### src/rtl/qint_vector_if.sv
// Bus bundle between the QSIC interrupt logic, its sources and the qint arbiter.
// master drives the device-side inputs; slave is the qint_vector block itself.
interface qint_vector_if #(
  parameter int NSRC = 4
);
  logic            RINIT;
  logic            RDIN;
  logic            assert_vector;
  logic            interrupt_request;
  logic [NSRC-1:0] int_event;
  logic [NSRC-1:0] int_enable;
  logic [6:0]      vector_base;
  logic [NSRC-1:0] int_pending;
  logic [NSRC-1:0] int_ack;
  logic [15:0]     TDAL;
  logic            tdal_oe;
  logic            TRPLY;

  modport master (
    output RINIT, RDIN, assert_vector, int_event, int_enable, vector_base,
    input  interrupt_request, int_pending, int_ack, TDAL, tdal_oe, TRPLY
  );

  modport slave (
    input  RINIT, RDIN, assert_vector, int_event, int_enable, vector_base,
    output interrupt_request, int_pending, int_ack, TDAL, tdal_oe, TRPLY
  );
endinterface

### src/rtl/qint_vector.sv
// Interrupt source manager and vector responder: collects source events, requests
// via qint, then drives the selected vector on DAL with the RPLY handshake.
module qint_vector #(
  parameter int NSRC      = 4,
  parameter int DAL_SETUP = 4,
  parameter int DAL_HOLD  = 2,
  parameter int REQ_GAP   = 2
) (
  input  logic         clk,
  input  logic         reset_n,
  qint_vector_if.slave bus
);

  localparam int              SELW  = (NSRC > 1) ? $clog2(NSRC) : 1;
  localparam int              CNT_W = 8;
  localparam logic [NSRC-1:0] ONE   = NSRC'(1);

  typedef enum logic [2:0] {
    IDLE   = 3'd0,
    REQ    = 3'd1,
    VSETUP = 3'd2,
    VRPLY  = 3'd3,
    VHOLD  = 3'd4,
    GAP    = 3'd5
  } state_t;

  // Vector = base[8:2] plus 4*index, kept to 9 bits so any carry past 0777 is dropped.
  function automatic logic [15:0] vec_calc(input logic [6:0] base, input logic [SELW-1:0] idx);
    logic [8:0] off;
    logic [8:0] sum;
    off = 9'({idx, 2'b00});
    sum = {base, 2'b00} + off;
    return {7'b0000000, sum};
  endfunction

  logic rinit_m_r, rinit_s;
  logic rdin_m_r, rdin_s, rdin_d_r;
  logic av_m_r, av_s;

  state_t          state_r;
  logic [SELW-1:0] sel_r;
  logic [CNT_W-1:0] cnt_r;
  logic            req_r;
  logic [NSRC-1:0] pend_r;
  logic [NSRC-1:0] ack_r;
  logic [15:0]     tdal_r;
  logic            tdal_oe_r;
  logic            trply_r;

  logic            rdin_fall_s;
  logic            vrply_done_s;
  logic [NSRC-1:0] ready_s;
  logic [NSRC-1:0] pend_next_s;
  logic            cand_valid_s;
  logic [SELW-1:0] cand_idx_s;

  // Two-flop synchronizers for the asynchronous bus inputs, plus the RDIN edge history.
  always_ff @(posedge clk or negedge reset_n) begin
    if (!reset_n) begin
      rinit_m_r <= 1'b0;
      rinit_s   <= 1'b0;
      rdin_m_r  <= 1'b0;
      rdin_s    <= 1'b0;
      rdin_d_r  <= 1'b0;
      av_m_r    <= 1'b0;
      av_s      <= 1'b0;
    end else begin
      rinit_m_r <= bus.RINIT;
      rinit_s   <= rinit_m_r;
      rdin_m_r  <= bus.RDIN;
      rdin_s    <= rdin_m_r;
      rdin_d_r  <= rdin_s;
      av_m_r    <= bus.assert_vector;
      av_s      <= av_m_r;
    end
  end

  // Pending update and lowest-index candidate among enabled pending sources.
  always_comb begin
    rdin_fall_s  = rdin_d_r & ~rdin_s;
    vrply_done_s = (state_r == VRPLY) && !rdin_s;
    ready_s      = pend_r & bus.int_enable;
    if (vrply_done_s) begin
      pend_next_s = (pend_r & ~(ONE << sel_r)) | bus.int_event;
    end else begin
      pend_next_s = pend_r | bus.int_event;
    end
    cand_valid_s = 1'b0;
    cand_idx_s   = '0;
    for (int i = NSRC - 1; i >= 0; i--) begin
      if (ready_s[i]) begin
        cand_valid_s = 1'b1;
        cand_idx_s   = SELW'(i);
      end else begin
        cand_valid_s = cand_valid_s;
      end
    end
  end

  // Request / vector / reply sequencer with registered bus outputs.
  always_ff @(posedge clk or negedge reset_n) begin
    if (!reset_n) begin
      state_r   <= IDLE;
      sel_r     <= '0;
      cnt_r     <= '0;
      req_r     <= 1'b0;
      pend_r    <= '0;
      ack_r     <= '0;
      tdal_r    <= 16'h0000;
      tdal_oe_r <= 1'b0;
      trply_r   <= 1'b0;
    end else if (rinit_s) begin
      // Bus INIT clears everything and drops any event seen while it is held.
      state_r   <= IDLE;
      sel_r     <= '0;
      cnt_r     <= '0;
      req_r     <= 1'b0;
      pend_r    <= '0;
      ack_r     <= '0;
      tdal_r    <= 16'h0000;
      tdal_oe_r <= 1'b0;
      trply_r   <= 1'b0;
    end else begin
      ack_r  <= '0;
      pend_r <= pend_next_s;
      case (state_r)
        IDLE: begin
          if (cand_valid_s) begin
            sel_r   <= cand_idx_s;
            req_r   <= 1'b1;
            state_r <= REQ;
          end
        end
        REQ: begin
          if (av_s) begin
            tdal_r    <= vec_calc(bus.vector_base, sel_r);
            tdal_oe_r <= 1'b1;
            req_r     <= 1'b0;
            cnt_r     <= CNT_W'(DAL_SETUP);
            state_r   <= VSETUP;
          end
        end
        VSETUP: begin
          // An aborted IAK cycle releases DAL without replying; the source stays pending.
          if (rdin_fall_s) begin
            cnt_r   <= CNT_W'(DAL_HOLD);
            state_r <= VHOLD;
          end else if (cnt_r <= CNT_W'(1)) begin
            cnt_r   <= '0;
            trply_r <= 1'b1;
            state_r <= VRPLY;
          end else begin
            cnt_r <= cnt_r - CNT_W'(1);
          end
        end
        VRPLY: begin
          if (!rdin_s) begin
            trply_r <= 1'b0;
            ack_r   <= ONE << sel_r;
            cnt_r   <= CNT_W'(DAL_HOLD);
            state_r <= VHOLD;
          end
        end
        VHOLD: begin
          if (cnt_r <= CNT_W'(1)) begin
            tdal_oe_r <= 1'b0;
            tdal_r    <= 16'h0000;
            cnt_r     <= CNT_W'(REQ_GAP);
            state_r   <= GAP;
          end else begin
            cnt_r <= cnt_r - CNT_W'(1);
          end
        end
        GAP: begin
          if (cnt_r <= CNT_W'(1)) begin
            cnt_r   <= '0;
            state_r <= IDLE;
          end else begin
            cnt_r <= cnt_r - CNT_W'(1);
          end
        end
        default: begin
          state_r   <= IDLE;
          cnt_r     <= '0;
          req_r     <= 1'b0;
          tdal_r    <= 16'h0000;
          tdal_oe_r <= 1'b0;
          trply_r   <= 1'b0;
        end
      endcase
    end
  end

  assign bus.interrupt_request = req_r;
  assign bus.int_pending       = pend_r;
  assign bus.int_ack           = ack_r;
  assign bus.TDAL              = tdal_r;
  assign bus.tdal_oe           = tdal_oe_r;
  assign bus.TRPLY             = trply_r;

endmodule
### src/flat_wrapper.sv
// flat-port wrapper written by rule: the top's interface ports become plain ports
module qint_vector_flat 
#(
  parameter int NSRC      = 4,
  parameter int DAL_SETUP = 4,
  parameter int DAL_HOLD  = 2,
  parameter int REQ_GAP   = 2
)
  (clk, reset_n, bus_RINIT, bus_RDIN, bus_assert_vector, bus_int_event, bus_int_enable, bus_vector_base, bus_interrupt_request, bus_int_pending, bus_int_ack, bus_TDAL, bus_tdal_oe, bus_TRPLY);
  qint_vector_if #(.NSRC(NSRC)) bus_i ();
  input  logic clk;
  input  logic reset_n;
  input wire logic [$bits(bus_i.RINIT)-1:0] bus_RINIT;
  input wire logic [$bits(bus_i.RDIN)-1:0] bus_RDIN;
  input wire logic [$bits(bus_i.assert_vector)-1:0] bus_assert_vector;
  input wire logic [$bits(bus_i.int_event)-1:0] bus_int_event;
  input wire logic [$bits(bus_i.int_enable)-1:0] bus_int_enable;
  input wire logic [$bits(bus_i.vector_base)-1:0] bus_vector_base;
  output wire logic [$bits(bus_i.interrupt_request)-1:0] bus_interrupt_request;
  output wire logic [$bits(bus_i.int_pending)-1:0] bus_int_pending;
  output wire logic [$bits(bus_i.int_ack)-1:0] bus_int_ack;
  output wire logic [$bits(bus_i.TDAL)-1:0] bus_TDAL;
  output wire logic [$bits(bus_i.tdal_oe)-1:0] bus_tdal_oe;
  output wire logic [$bits(bus_i.TRPLY)-1:0] bus_TRPLY;
  assign bus_i.RINIT = bus_RINIT;
  assign bus_i.RDIN = bus_RDIN;
  assign bus_i.assert_vector = bus_assert_vector;
  assign bus_i.int_event = bus_int_event;
  assign bus_i.int_enable = bus_int_enable;
  assign bus_i.vector_base = bus_vector_base;
  assign bus_interrupt_request = bus_i.interrupt_request;
  assign bus_int_pending = bus_i.int_pending;
  assign bus_int_ack = bus_i.int_ack;
  assign bus_TDAL = bus_i.TDAL;
  assign bus_tdal_oe = bus_i.tdal_oe;
  assign bus_TRPLY = bus_i.TRPLY;
  qint_vector #(.NSRC(NSRC), .DAL_SETUP(DAL_SETUP), .DAL_HOLD(DAL_HOLD), .REQ_GAP(REQ_GAP)) u_core (.clk(clk), .reset_n(reset_n), .bus(bus_i));
endmodule
### config.mk
export PLATFORM = ihp-sg13g2
export DESIGN_NAME = qint_vector_flat
export DESIGN_NICKNAME = d
export VERILOG_FILES = /design/src/rtl/qint_vector_if.sv /design/src/rtl/qint_vector.sv /design/src/flat_wrapper.sv
export SDC_FILE = /design/constraint.sdc
export NUM_CORES = 1
export LEC_CHECK = 0
export ABC_AREA = 1
export BUFFER_PORTS_ARGS = -buffer_cell sg13g2_buf_2
export CAP_MARGIN = 15
export CORE_AREA = 18 18 131 106
export DETAILED_ROUTE_END_ITERATION = 10
export DIE_AREA = 0 0 149 124
export GPL_TIMING_DRIVEN = 0
export PLACE_DENSITY_LB_ADDON = 0.25
export SYNTH_ARGS = -nofsm -noshare
export SYNTH_HDL_FRONTEND = slang
export SYNTH_SLANG_ARGS = --single-unit
### constraint.sdc
create_clock -name clk -period 1.05 [get_ports clk]
set_input_delay 0.105 -clock clk [delete_from_list [all_inputs] [get_ports clk]]
set_output_delay 0.105 -clock clk [all_outputs]
set_load 0.02 [all_outputs]
==> flow_results.org, run 1 <==
** Status
- The run finished, with violations left.
- Failing checks :: negative setup slack

** Placed design
- The congestion estimate from routability-driven global placement came to 0.5077.
- Worst Setup Slack post-DPL :: -0.1417 ns
- Buffers added on ports :: 37
- Detailed placement finished with a half-perimeter wire length of 5.075 mm.
- Summing all placed instances gives a cell area of 0.003966 mm².

** STA
- Worst Max-Slew Pin Slew :: 0.2389 ns
- Slack of the critical path :: -0.03257 ns
- Final setup violation count :: 13
- Max Freq :: 0.9237 GHz
- The number of hold violations in the final report came to 0.
- The final critical path takes up 103.1% of the cycle.
- Pins over their fanout limit :: 0
- Hold Worst Slack :: 0.03392 ns
- The final max-slew violation count came to 0.
- Unrepaired setup endpoints after global routing :: true
- Rel. slew slack :: 90.47%
- Minimum period implied by the final worst setup slack :: 1.083 ns
- Worst clock skew :: 0.005269 ns

** Synth
- In this run, synthesis produced a sequential element count of 38.
- The number of different library cells used by synthesis comes to 28.
- Of the total synthesized cell area, the portion taken by AND, OR, NAND and NOR gates is 26.28%.
- Most instantiated library cell after synthesis :: nand2_1
- For this run, the number of Yosys warnings is 1.
- Share of synthesized area spent on multiplexers :: 0%
- After technology mapping, the gate count stands at 230.
- Compound-Gate Fraction of Synth Area :: 10.43%
- Post-Syn Area per Cell :: 15.28 µm²
- Sequential fraction of the synthesis area :: 52.97%
- Cell type contributing the most total cell area after synthesis :: dfrbpq_1
- Synthesized cell area :: 0.003514 mm²
- In the post-synthesis netlist, the biggest area contributors are dfrbpq_1 (53%), nand2_1 (9.1%), o21ai_1 (6.5%).
- The commonest cells after synthesis are nand2_1 (44), dfrbpq_1 (38), o21ai_1 (25).
- After Yosys synthesis, XOR and XNOR cells account for 1.652% of the synthesized area.
- Top cell type's share of synthesized area :: 52.97%
- Most instantiated flip-flop cell in the synthesis netlist :: dfrbpq_1
- Main combinational cell family by area after synthesis :: simple AND/OR/NAND/NOR gates

** Setup path
- CP endpoint kind :: flop
- The worst setup path is launched from a flop.
- At the worst endpoint, the required time is 1.15 ns.
- Worst setup slack for register-to-register paths :: -0.03 ns
- Worst EP arrival :: 1.19 ns
- Maximum fanout count along the critical path :: 4
- Type of the worst setup path :: reg2reg

** Floorplan
- From bottom edge to top edge, the die measures 124 µm.
- Across the placement rows, the number of tap cells is 0.
- In this run the count of I/O pins placed on the die edge is 47.
- Measured along the x axis, the die boundary spans 149 µm.
- Total die area :: 0.01848 mm²
- The initial utilization of the core area, before any placement, comes to 35.99%.
- The floorplan has 23 rows.
- The total area inside the core boundary comes to 0.009765 mm².

** Power
- Power density over the cells :: 985.7 mW/mm²
- Worst VDD drop :: 19.53 mV
- The design draws 4.609 mW.
- In this run the static leakage power is 335.7 nW.

** Clock network
- Clk sink count :: 38
- Clock tree from TritonCTS :: built
- No sink is reached through more buffers than the 2 on the longest clock path.
- # H-tree levels :: 3
- Buffers inserted during clock tree synthesis total 9.
- Clock-pin slew on the worst setup and hold paths :: 0.04 ns
- Cell at the root of the clock tree :: buf_4
- The later pin in the worst-skew pair is clocked with a latency of 0.23 ns.

** Global route
- Summed over all layers, the global routing overflow is 0.
- Metal2 track demand over resource :: 12.64%
- Global routing used 5.498% of the available tracks.
- Metal4 routing resource usage after global routing :: 0%
- Antenna violations before repair :: 0
- Metal3 routing resource usage after global routing :: 9.632%
- Largest net degree at the start of global routing :: 9
- The layer flagged by global routing as most heavily used is Metal2.
- The number of global-route vias before repair was 1,925.
- Global-route wire length before repair :: 11.39 mm

** Cells and area
- Fin area :: 0.004676 mm²
- Final core utilization :: 47.88%
- Growth of design area from synthesis to finish :: 33.04%
- Share of final-layout standard cells stronger than drive strength 1 :: 29.68%
- Number of antenna repair diodes :: 0
- Fin nets :: 367

** Route
- DRT Metal2 WL :: 3.759 mm
- The detailed router finished its first iteration with 110 violations.
- For this block, the routed nets add up to 7.165 mm of wire.
- Dividing the detail-routed wire length by the instance count gives 20.65 µm.
- DRT antenna net count :: 0
- Metal3 routed WL :: 3.252 mm
- Metal4 layer wire length in the routed design :: 154 µm
- After detailed routing, the number of remaining DRC violations is 0.
- Summing over every cut layer, the via total after detailed routing is 1,786.
- Using the TritonRoute via totals, the vias-per-cell ratio works out to 5.147.
- Pre-antenna DRT Iters :: 4

** Worst hold path
- The worst hold path belongs to the class in2reg.

** Job
- Reported max-cap violation count :: 0
[routing by layer]
layer   up-vias  share of wire (%)
Metal1      991                  -
Metal2      766                 52
Metal3       29                 45
Metal4        0                2.1
Metal5        -                  0
[through the flow]
step | TNS [ns] | cells
after floorplan | 0 | 238
after CTS | -0.1857 | 318
after global routing | -1.734 | 347
final | -0.1896 | 347
after detailed placement | -1.398 | 283
after global placement | -1.149 | 275
[registers in the layout (all words and copies together), names as in the netlist, 2 cells and up]
name,count
u_core.cnt_r,8
u_core.bus.TDAL,7
u_core.bus.int_ack,4
u_core.bus.int_pending,4
u_core.state_r,3
u_core.sel_r,2
[kinds of logic (layout without fill, tap and decap cells)]
kind of cell	Yosys count	count (layout)
AO/OA/AOI/OAI	39	39
XOR/XNOR	4	4
buffers and inverters	40	149
flip-flops	38	38
other	1	9
AND/OR/NAND/NOR	108	108
[worst max-delay path, stage by stage, from the launching register on]
cell and delay [ns]:
dfrbpq_2 0.22, inv_4 0.05, nor2_2 0.09, nand2_2 0.07
o21ai_1 0.14, nand2_2 0.11, inv_4 0.06, buf_8 0.08
buf_1 0.06, o21ai_1 0.05, o21ai_1 0.04
[report_power, final]
group          internal [mW]  switching [mW]
clock                  0.319           0.319
combinational          0.634           0.892
sequential              2.32           0.121
total                   3.28            1.33
[cells in the final DEF, fill, tap and decap left out, types with 5 or more instances in the layout]
cell and instances:
inv_1 20, tielo 9, nand2_2 13, nor2_2 8, buf_1 61, inv_4 5
a21oi_1 10, dfrbpq_1 30, buf_4 11, nand3_1 15, nand2_1 36, o21ai_1 25
buf_2 40, nand2b_1 6, nor2_1 12, dfrbpq_2 8, nor3_2 5
[layout make-up]
class	count	area [µm²]
fillers	628	5089
flip-flops and latches	38	1876
multi-input cells	151	1415
repair buffers	98	867.3
inverters	28	199.6
clock buffers	9	130.6
plain buffers	12	110.7
tie cells	9	65.32
clock inverters	2	10.89
[worst paths after layout]
kind | to | startpoint | cells past startpoint
max | u_core.cnt_r[5]$_DFFE_PN0P_ | u_core.state_r[1]$_DFFE_PN0P_ | 10
min | u_core.bus.int_pending[3]$_DFF_PN0_ | bus_int_event[3] | 3
max reg2reg | u_core.cnt_r[5]$_DFFE_PN0P_ | u_core.state_r[1]$_DFFE_PN0P_ | 10
min reg2reg | u_core.av_s$_DFF_PN0_ | u_core.av_m_r$_DFF_PN0_ | 0
max in group asynchronous | u_core.bus.int_pending[0]$_DFF_PN0_ | reset_n | 4
min in group asynchronous | u_core.bus.TDAL[8]$_DFFE_PN0P_ | reset_n | 2
[timing repair]
item,4_1_cts,5_1_grt
hold buffers,3,0
setup buffers,21,33
hold endpoints to repair,3,0
gates resized for setup,14,20
pin swaps,14,19
endpoints found under the setup margin,18,26
Power figures use the tool's default switching activity.
==> run 2: changes to the inputs <==
--- a/config.mk
+++ b/config.mk
@@ -6,7 +6,7 @@
 export NUM_CORES = 1
 export LEC_CHECK = 0
 export ABC_AREA = 1
-export BUFFER_PORTS_ARGS = -buffer_cell sg13g2_buf_2
+export BUFFER_PORTS_ARGS = -buffer_cell sg13g2_buf_4
 export CAP_MARGIN = 15
 export CORE_AREA = 18 18 131 106
 export DETAILED_ROUTE_END_ITERATION = 10
==> constraint.sdc (replaced) <==
create_clock -name clk -period 1.2 [get_ports clk]
set_input_delay 0.12 -clock clk [delete_from_list [all_inputs] [get_ports clk]]
set_output_delay 0.12 -clock clk [all_outputs]
set_load 0.02 [all_outputs]
==> flow_results.org, run 2 (synthesized netlist as in run 1, its figures left out) <==
** Floorplan
- Core Footprint :: 0.009765 mm²
- The design received a total of 0 well taps at floorplan.
- Die outline width :: 149 µm
- In this run the count of I/O pins placed on the die edge is 47.
- The floorplan step set the die height to 124 µm.
- Total die area :: 0.01848 mm²
- The floorplan has 23 rows.
- Once the floorplan was initialized, standard cells occupied 35.99% of the core.

** Setup path
- For flop-to-flop paths, the worst setup slack is 0.07 ns.
- The worst register-to-register path begins at u_core.cnt_r[1]$_DFFE_PN0P_.
- Worst Reg-to-Reg Cells :: 9
- Slowest cell on crit path :: dfrbpq_2
- In this design, the stage delay of the slowest critical-path cell is 0.20 ns.
- Most frequent CP cell :: nor2_2
- Of all nets on the critical path, the largest fanout is 7.
- Series of cell instances along the critical path :: nor2_2 > nand3_1 > nor2_2 > nor2_2 > nand2_2 > inv_4 > nor3_2 > nand2_1 > o21ai_1
- CP startpoint kind :: flop
- CP endpoint kind :: flop
- Data on the critical path is required at its endpoint by 1.30 ns.
- Type of the worst setup path :: reg2reg
- The worst register-to-register path ends at u_core.state_r[1]$_DFFE_PN0P_.
- STA puts the critical path data arrival time at 1.24 ns.

** Cells and area
- Most common cell after layout, fill and taps aside :: buf_4
- Share of final-layout standard cells stronger than drive strength 1 :: 25.96%
- Counting flops per register, the top entry is u_core.cnt_r.
- Number of antenna repair diodes :: 0
- From synthesis to final layout, the design area changed by 27.98%.
- The final layout contains 332 nets.
- The top cell types in the final layout, fill and taps aside, are buf_4 (47), nand2_1 (44), dfrbpq_1 (33), buf_1 (32), o21ai_1 (25).
- Once layout is done, the placed cells without fillers occupy 0.004498 mm².
- The register with the most flip-flops in the layout has 8 of them.

** STA
- Fin. Hold Viols :: 0
- Max Freq :: 0.8825 GHz
- Rel. slew slack :: 90.32%
- The number of max-fanout violations in the final report was 0.
- Minimum period implied by the final worst setup slack :: 1.133 ns
- Slack of the critical path :: 0.06690 ns
- At the pin with the least slew margin, the transition time is 0.2427 ns.
- The final max-slew violation count came to 0.
- Final Cycle Share :: 94.43%
- Setup violations remaining at the end of the flow were counted as 0.
- Unrepaired setup endpoints after global routing :: true
- Clock skew on the completed layout was measured at 0.005172 ns.

** Route
- Pre-antenna DRT Iters :: 4
- Wire length after detailed routing :: 6.680 mm
- The detailed router finished its first iteration with 59 violations.
- The count of nets left with antenna violations once routing finished came out at 0.
- Detail-routed via count per cell :: 5.327
- Drt wl/cell :: 21.41 µm
- Summing over every cut layer, the via total after detailed routing is 1,662.
- After detailed routing, the Metal4 layer carries 53 µm of wire.
- Metal3 routed WL :: 3.208 mm
- After detailed routing, the wire length on Metal2 is 3.418 mm.
- For this run, design rule violations remaining after detail routing come to 0.

** Global route
- Largest net degree at the start of global routing :: 9
- Global routing used 5.161% of the available tracks across all layers.
- Global-route wire length before repair :: 10.62 mm
- Vias in the first global route :: 1,771
- Summed over all layers, the global routing overflow is 0.
- The initial antenna violation count came to 0.

** Status
- Status :: complete, no violations

** Clock network
- The clock tree synthesis step divided the H-tree into 3 levels.
- The root buffer cell chosen for the clock tree is buf_4.
- The clock passes through at most 2 buffers.
- In this run, CTS created clock tree buffers numbering 9.
- Clock-pin slew on the worst setup and hold paths :: 0.04 ns
- CTS saw 38 sinks.
- Clock latency reported for the late side of the worst-skew pair :: 0.23 ns
- TritonCTS built the clock tree.

** Placed design
- Sum of net half-perimeters after detailed placement :: 5.080 mm
- Buffers added on ports :: 37
- Summing all placed instances gives a cell area of 0.004160 mm².
- Gp weighted congestion :: 0.5080
- Before CTS, the worst setup slack after placement is 0.005495 ns.

** Power
- VDD sags by at most 7.956 mV.
- Power spread over the standard cell area amounts to 859.6 mW/mm².
- Overall Power :: 3.866 mW
- Leakage Power :: 352.9 nW

** Worst hold path
- Worst Hold Depth :: 3
- Start point of the worst min-delay path :: bus_int_event[3]
- The worst hold path belongs to the class in2reg.
- End point of the worst hold path :: u_core.bus.int_pending[3]$_DFF_PN0_

** Job
- Reported max-cap violation count :: 0
[run 2: cell count changes in the layout (fill, tap and decap cells not counted), sizes merged]
| cell | delta |
|---|---|
| buf | -35 |
[run 2: critical path, delay by kind of cell (launching register included)]
family	cells	cell delay, ns
buffers and inverters	1	0.05
and+or+nand+nor	7	0.70
AOI/OAI and AO/OA	1	0.05
DFF	1	0.20
[run 2: metrics by stage]
step,setup TNS [ns],util [%],hold slack (ns),instances
floorplan,0,-,0.1522,238
CTS,0,44.65,0.03005,297
global placement,0,42.08,0.1837,275
detailed placement,0,42.61,0.1842,282
global route,-0.1587,46.06,0.01665,312
finish,0,46.06,0.04231,312
[run 2: how the worst max path moves through the flow]
stage                                             start                              to  cells past startpoint
after floorplan           u_core.state_r[1]$_DFFE_PN0P_  u_core.bus.TDAL[8]$_DFFE_PN0P_                     10
after global placement    u_core.state_r[2]$_DFFE_PN0P_  u_core.bus.TDAL[3]$_DFFE_PN0P_                      8
after detailed placement  u_core.state_r[2]$_DFFE_PN0P_  u_core.bus.TDAL[4]$_DFFE_PN0P_                      8
after CTS                 u_core.state_r[2]$_DFFE_PN0P_  u_core.bus.TDAL[4]$_DFFE_PN0P_                      9
after global routing        u_core.cnt_r[1]$_DFFE_PN0P_   u_core.state_r[0]$_DFFE_PN0P_                      9
final                       u_core.cnt_r[1]$_DFFE_PN0P_   u_core.state_r[1]$_DFFE_PN0P_                      9
[run 2: routing by layer]
layer | share of wire (%) | up-vias | track usage [%]
Metal5 | 0 | - | 0
Metal4 | 0.79 | 0 | 0
Metal3 | 48 | 16 | 9.054
Metal2 | 51 | 728 | 11.85
Metal1 | - | 918 | -
[run 2: what timing repair did]
item / 4_1_cts / 5_1_grt
resized for setup: 0 / 11
pin swaps: 1 / 10
setup buffers: 1 / 15
hold buffers: 3 / 0
setup endpoints to repair: 1 / 13
hold endpoints to repair: 3 / 0
[run 2: layout make-up]
class / instances / area (µm²)
fill: 601 / 5267
sequential: 38 / 1871
multi-input combinational: 151 / 1359
timing repair buffer: 63 / 754.8
inverter: 28 / 196.0
clock buffer: 9 / 130.6
buffer: 12 / 110.7
tie: 9 / 65.32
clock inverter: 2 / 10.89
[run 2: power by group]
| group | internal (mW) | switching, mW | total [mW] |
|---|---|---|---|
| registers | 2.03 | 0.122 | 2.15 |
| logic | 0.486 | 0.663 | 1.15 |
| clock network | 0.279 | 0.287 | 0.567 |
| total | 2.79 | 1.07 | 3.87 |
==> run 3: changes to the inputs <==
--- a/config.mk
+++ b/config.mk
@@ -5,12 +5,11 @@
 export SDC_FILE = /design/constraint.sdc
 export NUM_CORES = 1
 export LEC_CHECK = 0
-export ABC_AREA = 1
 export BUFFER_PORTS_ARGS = -buffer_cell sg13g2_buf_4
 export CAP_MARGIN = 15
-export CORE_AREA = 18 18 131 106
+export CORE_AREA = 18 18 130 106
 export DETAILED_ROUTE_END_ITERATION = 10
-export DIE_AREA = 0 0 149 124
+export DIE_AREA = 0 0 148 124
 export GPL_TIMING_DRIVEN = 0
 export PLACE_DENSITY_LB_ADDON = 0.25
 export SYNTH_ARGS = -nofsm -noshare
==> flow_results.org, run 3 <==
** Cells and area
- In the final layout, flip-flops and latches occupy 0.001867 mm².
- Number of flip-flops under the largest register name :: 8
- In the final layout, the multi-input gates occupy 0.001421 mm².
- The library cell used most frequently in the layout, excluding fill and tap cells, is buf_4.
- The layout has 588 filler cells.
- Compared with the post-synthesis result, the final layout area differs by 31.11%.
- Share of final-layout standard cells stronger than drive strength 1 :: 23.00%
- Most frequent cells in the layout :: buf_4 (50), buf_1 (35), dfrbpq_1 (35), o21ai_1 (18), inv_1 (15)
- 0 antenna diodes ended up in the layout.
- Register with the highest flop count :: u_core.cnt_r
- For this run, the post-layout net count is 320.

** Clock network
- # H-tree levels :: 3
- Clock-pin slew was measured on the worst setup and hold paths at 0.04 ns.
- For the worst-skew pair, the clock arrives at the later sink with an insertion delay of 0.23 ns.
- Clk sink count :: 38
- Counting the buffers created by CTS gives 9.
- TritonCTS built the clock tree.
- In this run the deepest clock path goes through 2 buffers.
- Cell at the root of the clock tree :: buf_4

** Synth
- For this run, the register share of the synthesized area comes to 53.11%.
- Cell type contributing the most total cell area after synthesis :: dfrbpq_1
- Most instantiated flip-flop cell in the synthesis netlist :: dfrbpq_1
- Warnings, synthesis :: 1
- In this run, synthesis produced a sequential element count of 38.
- Yosys attributes the largest share of cell area to dfrbpq_1 (53%), o21ai_1 (4.7%), xor2_1 (3.3%).
- Most instantiated library cell after synthesis :: dfrbpq_1
- Post-Syn Area per Cell :: 16.54 µm²
- Synthesis produced a netlist whose cell count is 212.
- Summed over its instances, the top area cell type makes up 53.11% of the synthesized netlist area.
- Synthesized cell area :: 0.003505 mm²
- Post-synth cell types :: 32
- Most numerous cell types in the synthesized netlist :: dfrbpq_1 (38), o21ai_1 (18), buf_1 (14), nand2_1 (14)

** Global route
- The number of global-route vias before repair was 1,734.
- Global-route usage over all layers :: 5.301%
- The first global-routing pass estimated 10.79 mm of wire.
- The initial antenna violation count came to 0.
- Entering global routing, the biggest net connects 9 pins.
- Global routing finished with a remaining overflow of 0.

** Floorplan
- Boundary pin count :: 47
- Number of cell rows :: 23
- Measured along the y axis, the die boundary spans 124 µm.
- Die outline width :: 148 µm
- Initial core utilization :: 36.21%
- Across the placement rows, the number of tap cells is 0.
- Total die area :: 0.01835 mm²
- The total area inside the core boundary comes to 0.009682 mm².

** STA
- Pins over their fanout limit :: 0
- For this run, the top clock speed supported by timing is 0.8472 GHz.
- The worst path needs 1.180 ns of the cycle, external delays included.
- Worst clock skew :: 0.004541 ns
- Final Cycle Share :: 98.36%
- Setup repair after global routing could not meet its margin everywhere.
- Across all hold checks on the routed design, the worst slack comes to 0.04236 ns.
- Slack of the critical path :: 0.01963 ns
- Setup violations remaining at the end of the flow were counted as 0.
- Worst Max-Slew Pin Slew :: 0.2700 ns
- Fin. Hold Viols :: 0
- Final Max Tran Viols :: 0
- Rel. slew slack :: 89.23%

** Setup path
- The worst setup path is captured at a flop.
- The worst setup path is launched from a flop.
- Worst setup slack for register-to-register paths :: 0.02 ns
- In this run the worst path has a maximum fanout of 4.
- Data arrives at the worst endpoint at 1.29 ns.
- At the worst endpoint, the required time is 1.31 ns.
- Type of the worst setup path :: reg2reg

** Route
- DRT iter0 DRCs :: 76
- Remaining DRCs :: 0
- Drt wl/cell :: 22.69 µm
- DRT antenna net count :: 0
- Detail-routed via count per cell :: 5.490
- The final layout contains routed wiring with a total length of 6.808 mm.
- The first detailed-routing pass took 4 iterations.
- Total via count in the routed design :: 1,647

** Job
- The tool flagged a number of max-cap violations equal to 0.

** Worst hold path
- Worst Hold Class :: in2reg

** Placed design
- Gp weighted congestion :: 0.4830
- OpenSTA, run right after detailed placement, puts the worst setup slack at -0.3109 ns.
- In this run the tool buffered the top-level ports with 37 buffer cells.
- Sum of net half-perimeters after detailed placement :: 5.164 mm

** Status
- The flow ran to the end, and the final reports show no timing, DRC or antenna violations.

** Power
- Share of total power in the clock network :: 19.1%
- Internal power summed over all cells :: 2.351 mW
- The analysis attributes to cell leakage a power of 341.6 nW.
- Across the VDD grid, the largest voltage drop is 6.599 mV.
- Register share of total power :: 63.0%
- Part of the power in combinational logic :: 17.9%
- Power density over the cells :: 641.4 mW/mm²
- Net switching is 20.25% of the power.
- Switch Pwr :: 0.5970 mW
## run 3: cells by family (layout without fill, tap and decap cells)
family                    after synthesis  count (layout)  share of synthesized area [%]
AOI/OAI and AO/OA                      45              45                          13.04
xor gates and xnor gates               10              10                          4.141
buffers and inverters                  32             112                          6.781
DFF                                    38              38                          53.11
muxes                                   2               2                          1.035
other                                   1               9                         0.2071
and+or+nand+nor                        84              84                          21.69
## run 3: metrics by stage
stage	cells	power (mW)	instance area (µm²)	utilization [%]	TNS, ns
floorplan	220	2.174	3563	-	0
global placement	257	2.335	4101	42.35	0
detailed placement	274	2.362	4224	43.63	-3.119
CTS	295	2.947	4505	46.53	0
global route	300	3.073	4596	47.47	-0.1792
finish	300	2.948	4596	47.47	0
## run 3: final cells by class
cell class	instances	share of cell area, %
inverter	13	1.540
tie	9	1.421
clock buffer	9	2.842
multi-input combinational	141	30.91
timing repair buffer	70	19.31
sequential	38	40.62
buffer	18	3.119
clock inverter	2	0.2369
## run 3: repair_timing
item                                    4_1_cts  5_1_grt
hold buffers                                  3        0
gates resized for setup                      11       12
hold endpoints to repair                      3        0
pin swaps                                     3        3
endpoints found under the setup margin       24       21
setup buffers                                 8        6
## run 3: power groups by stage
| stage | registers [mW] | logic [mW] | clock network, mW |
|---|---|---|---|
| after floorplan | 1.89 | 0.288 | 0 |
| after global placement | 1.87 | 0.463 | 0 |
| after detailed placement | 1.87 | 0.488 | 0 |
| after CTS | 1.85 | 0.512 | 0.580 |
| after global routing | 1.86 | 0.582 | 0.628 |
| final | 1.86 | 0.529 | 0.563 |
## run 3: final timing paths
| kind | from | cells past startpoint | endpoint |
|---|---|---|---|
| setup reg to reg | u_core.state_r[2]$_DFFE_PN0P_ | 8 | u_core.state_r[0]$_DFFE_PN0P_ |
| hold / removal | bus_int_event[2] | 3 | u_core.bus.int_pending[2]$_DFF_PN0_ |
| max in group asynchronous | reset_n | 4 | u_core.bus.int_ack[2]$_DFF_PN0_ |
| min in group asynchronous | reset_n | 3 | u_core.state_r[2]$_DFFE_PN0P_ |
| setup / recovery | u_core.state_r[2]$_DFFE_PN0P_ | 8 | u_core.state_r[0]$_DFFE_PN0P_ |
| hold reg to reg | u_core.rdin_m_r$_DFF_PN0_ | 0 | u_core.rdin_s$_DFF_PN0_ |
## run 3: worst max-delay path, stage by stage, from the launching register on
cell      delay, ns
dfrbpq_2       0.19
buf_8          0.08
nand2b_1       0.08
or3_1          0.14
a221oi_1       0.17
buf_4          0.16
buf_1          0.11
o21ai_1        0.08
o21ai_1        0.04
## run 3: metal layers
metal / global-route usage, % / wire (µm) / vias to the layer above
Metal5: 0 / 0 / -
Metal4: 0 / 60 / 0
Metal3: 8.765 / 3123 / 14
Metal2: 12.88 / 3624 / 714
Metal1: - / - / 919
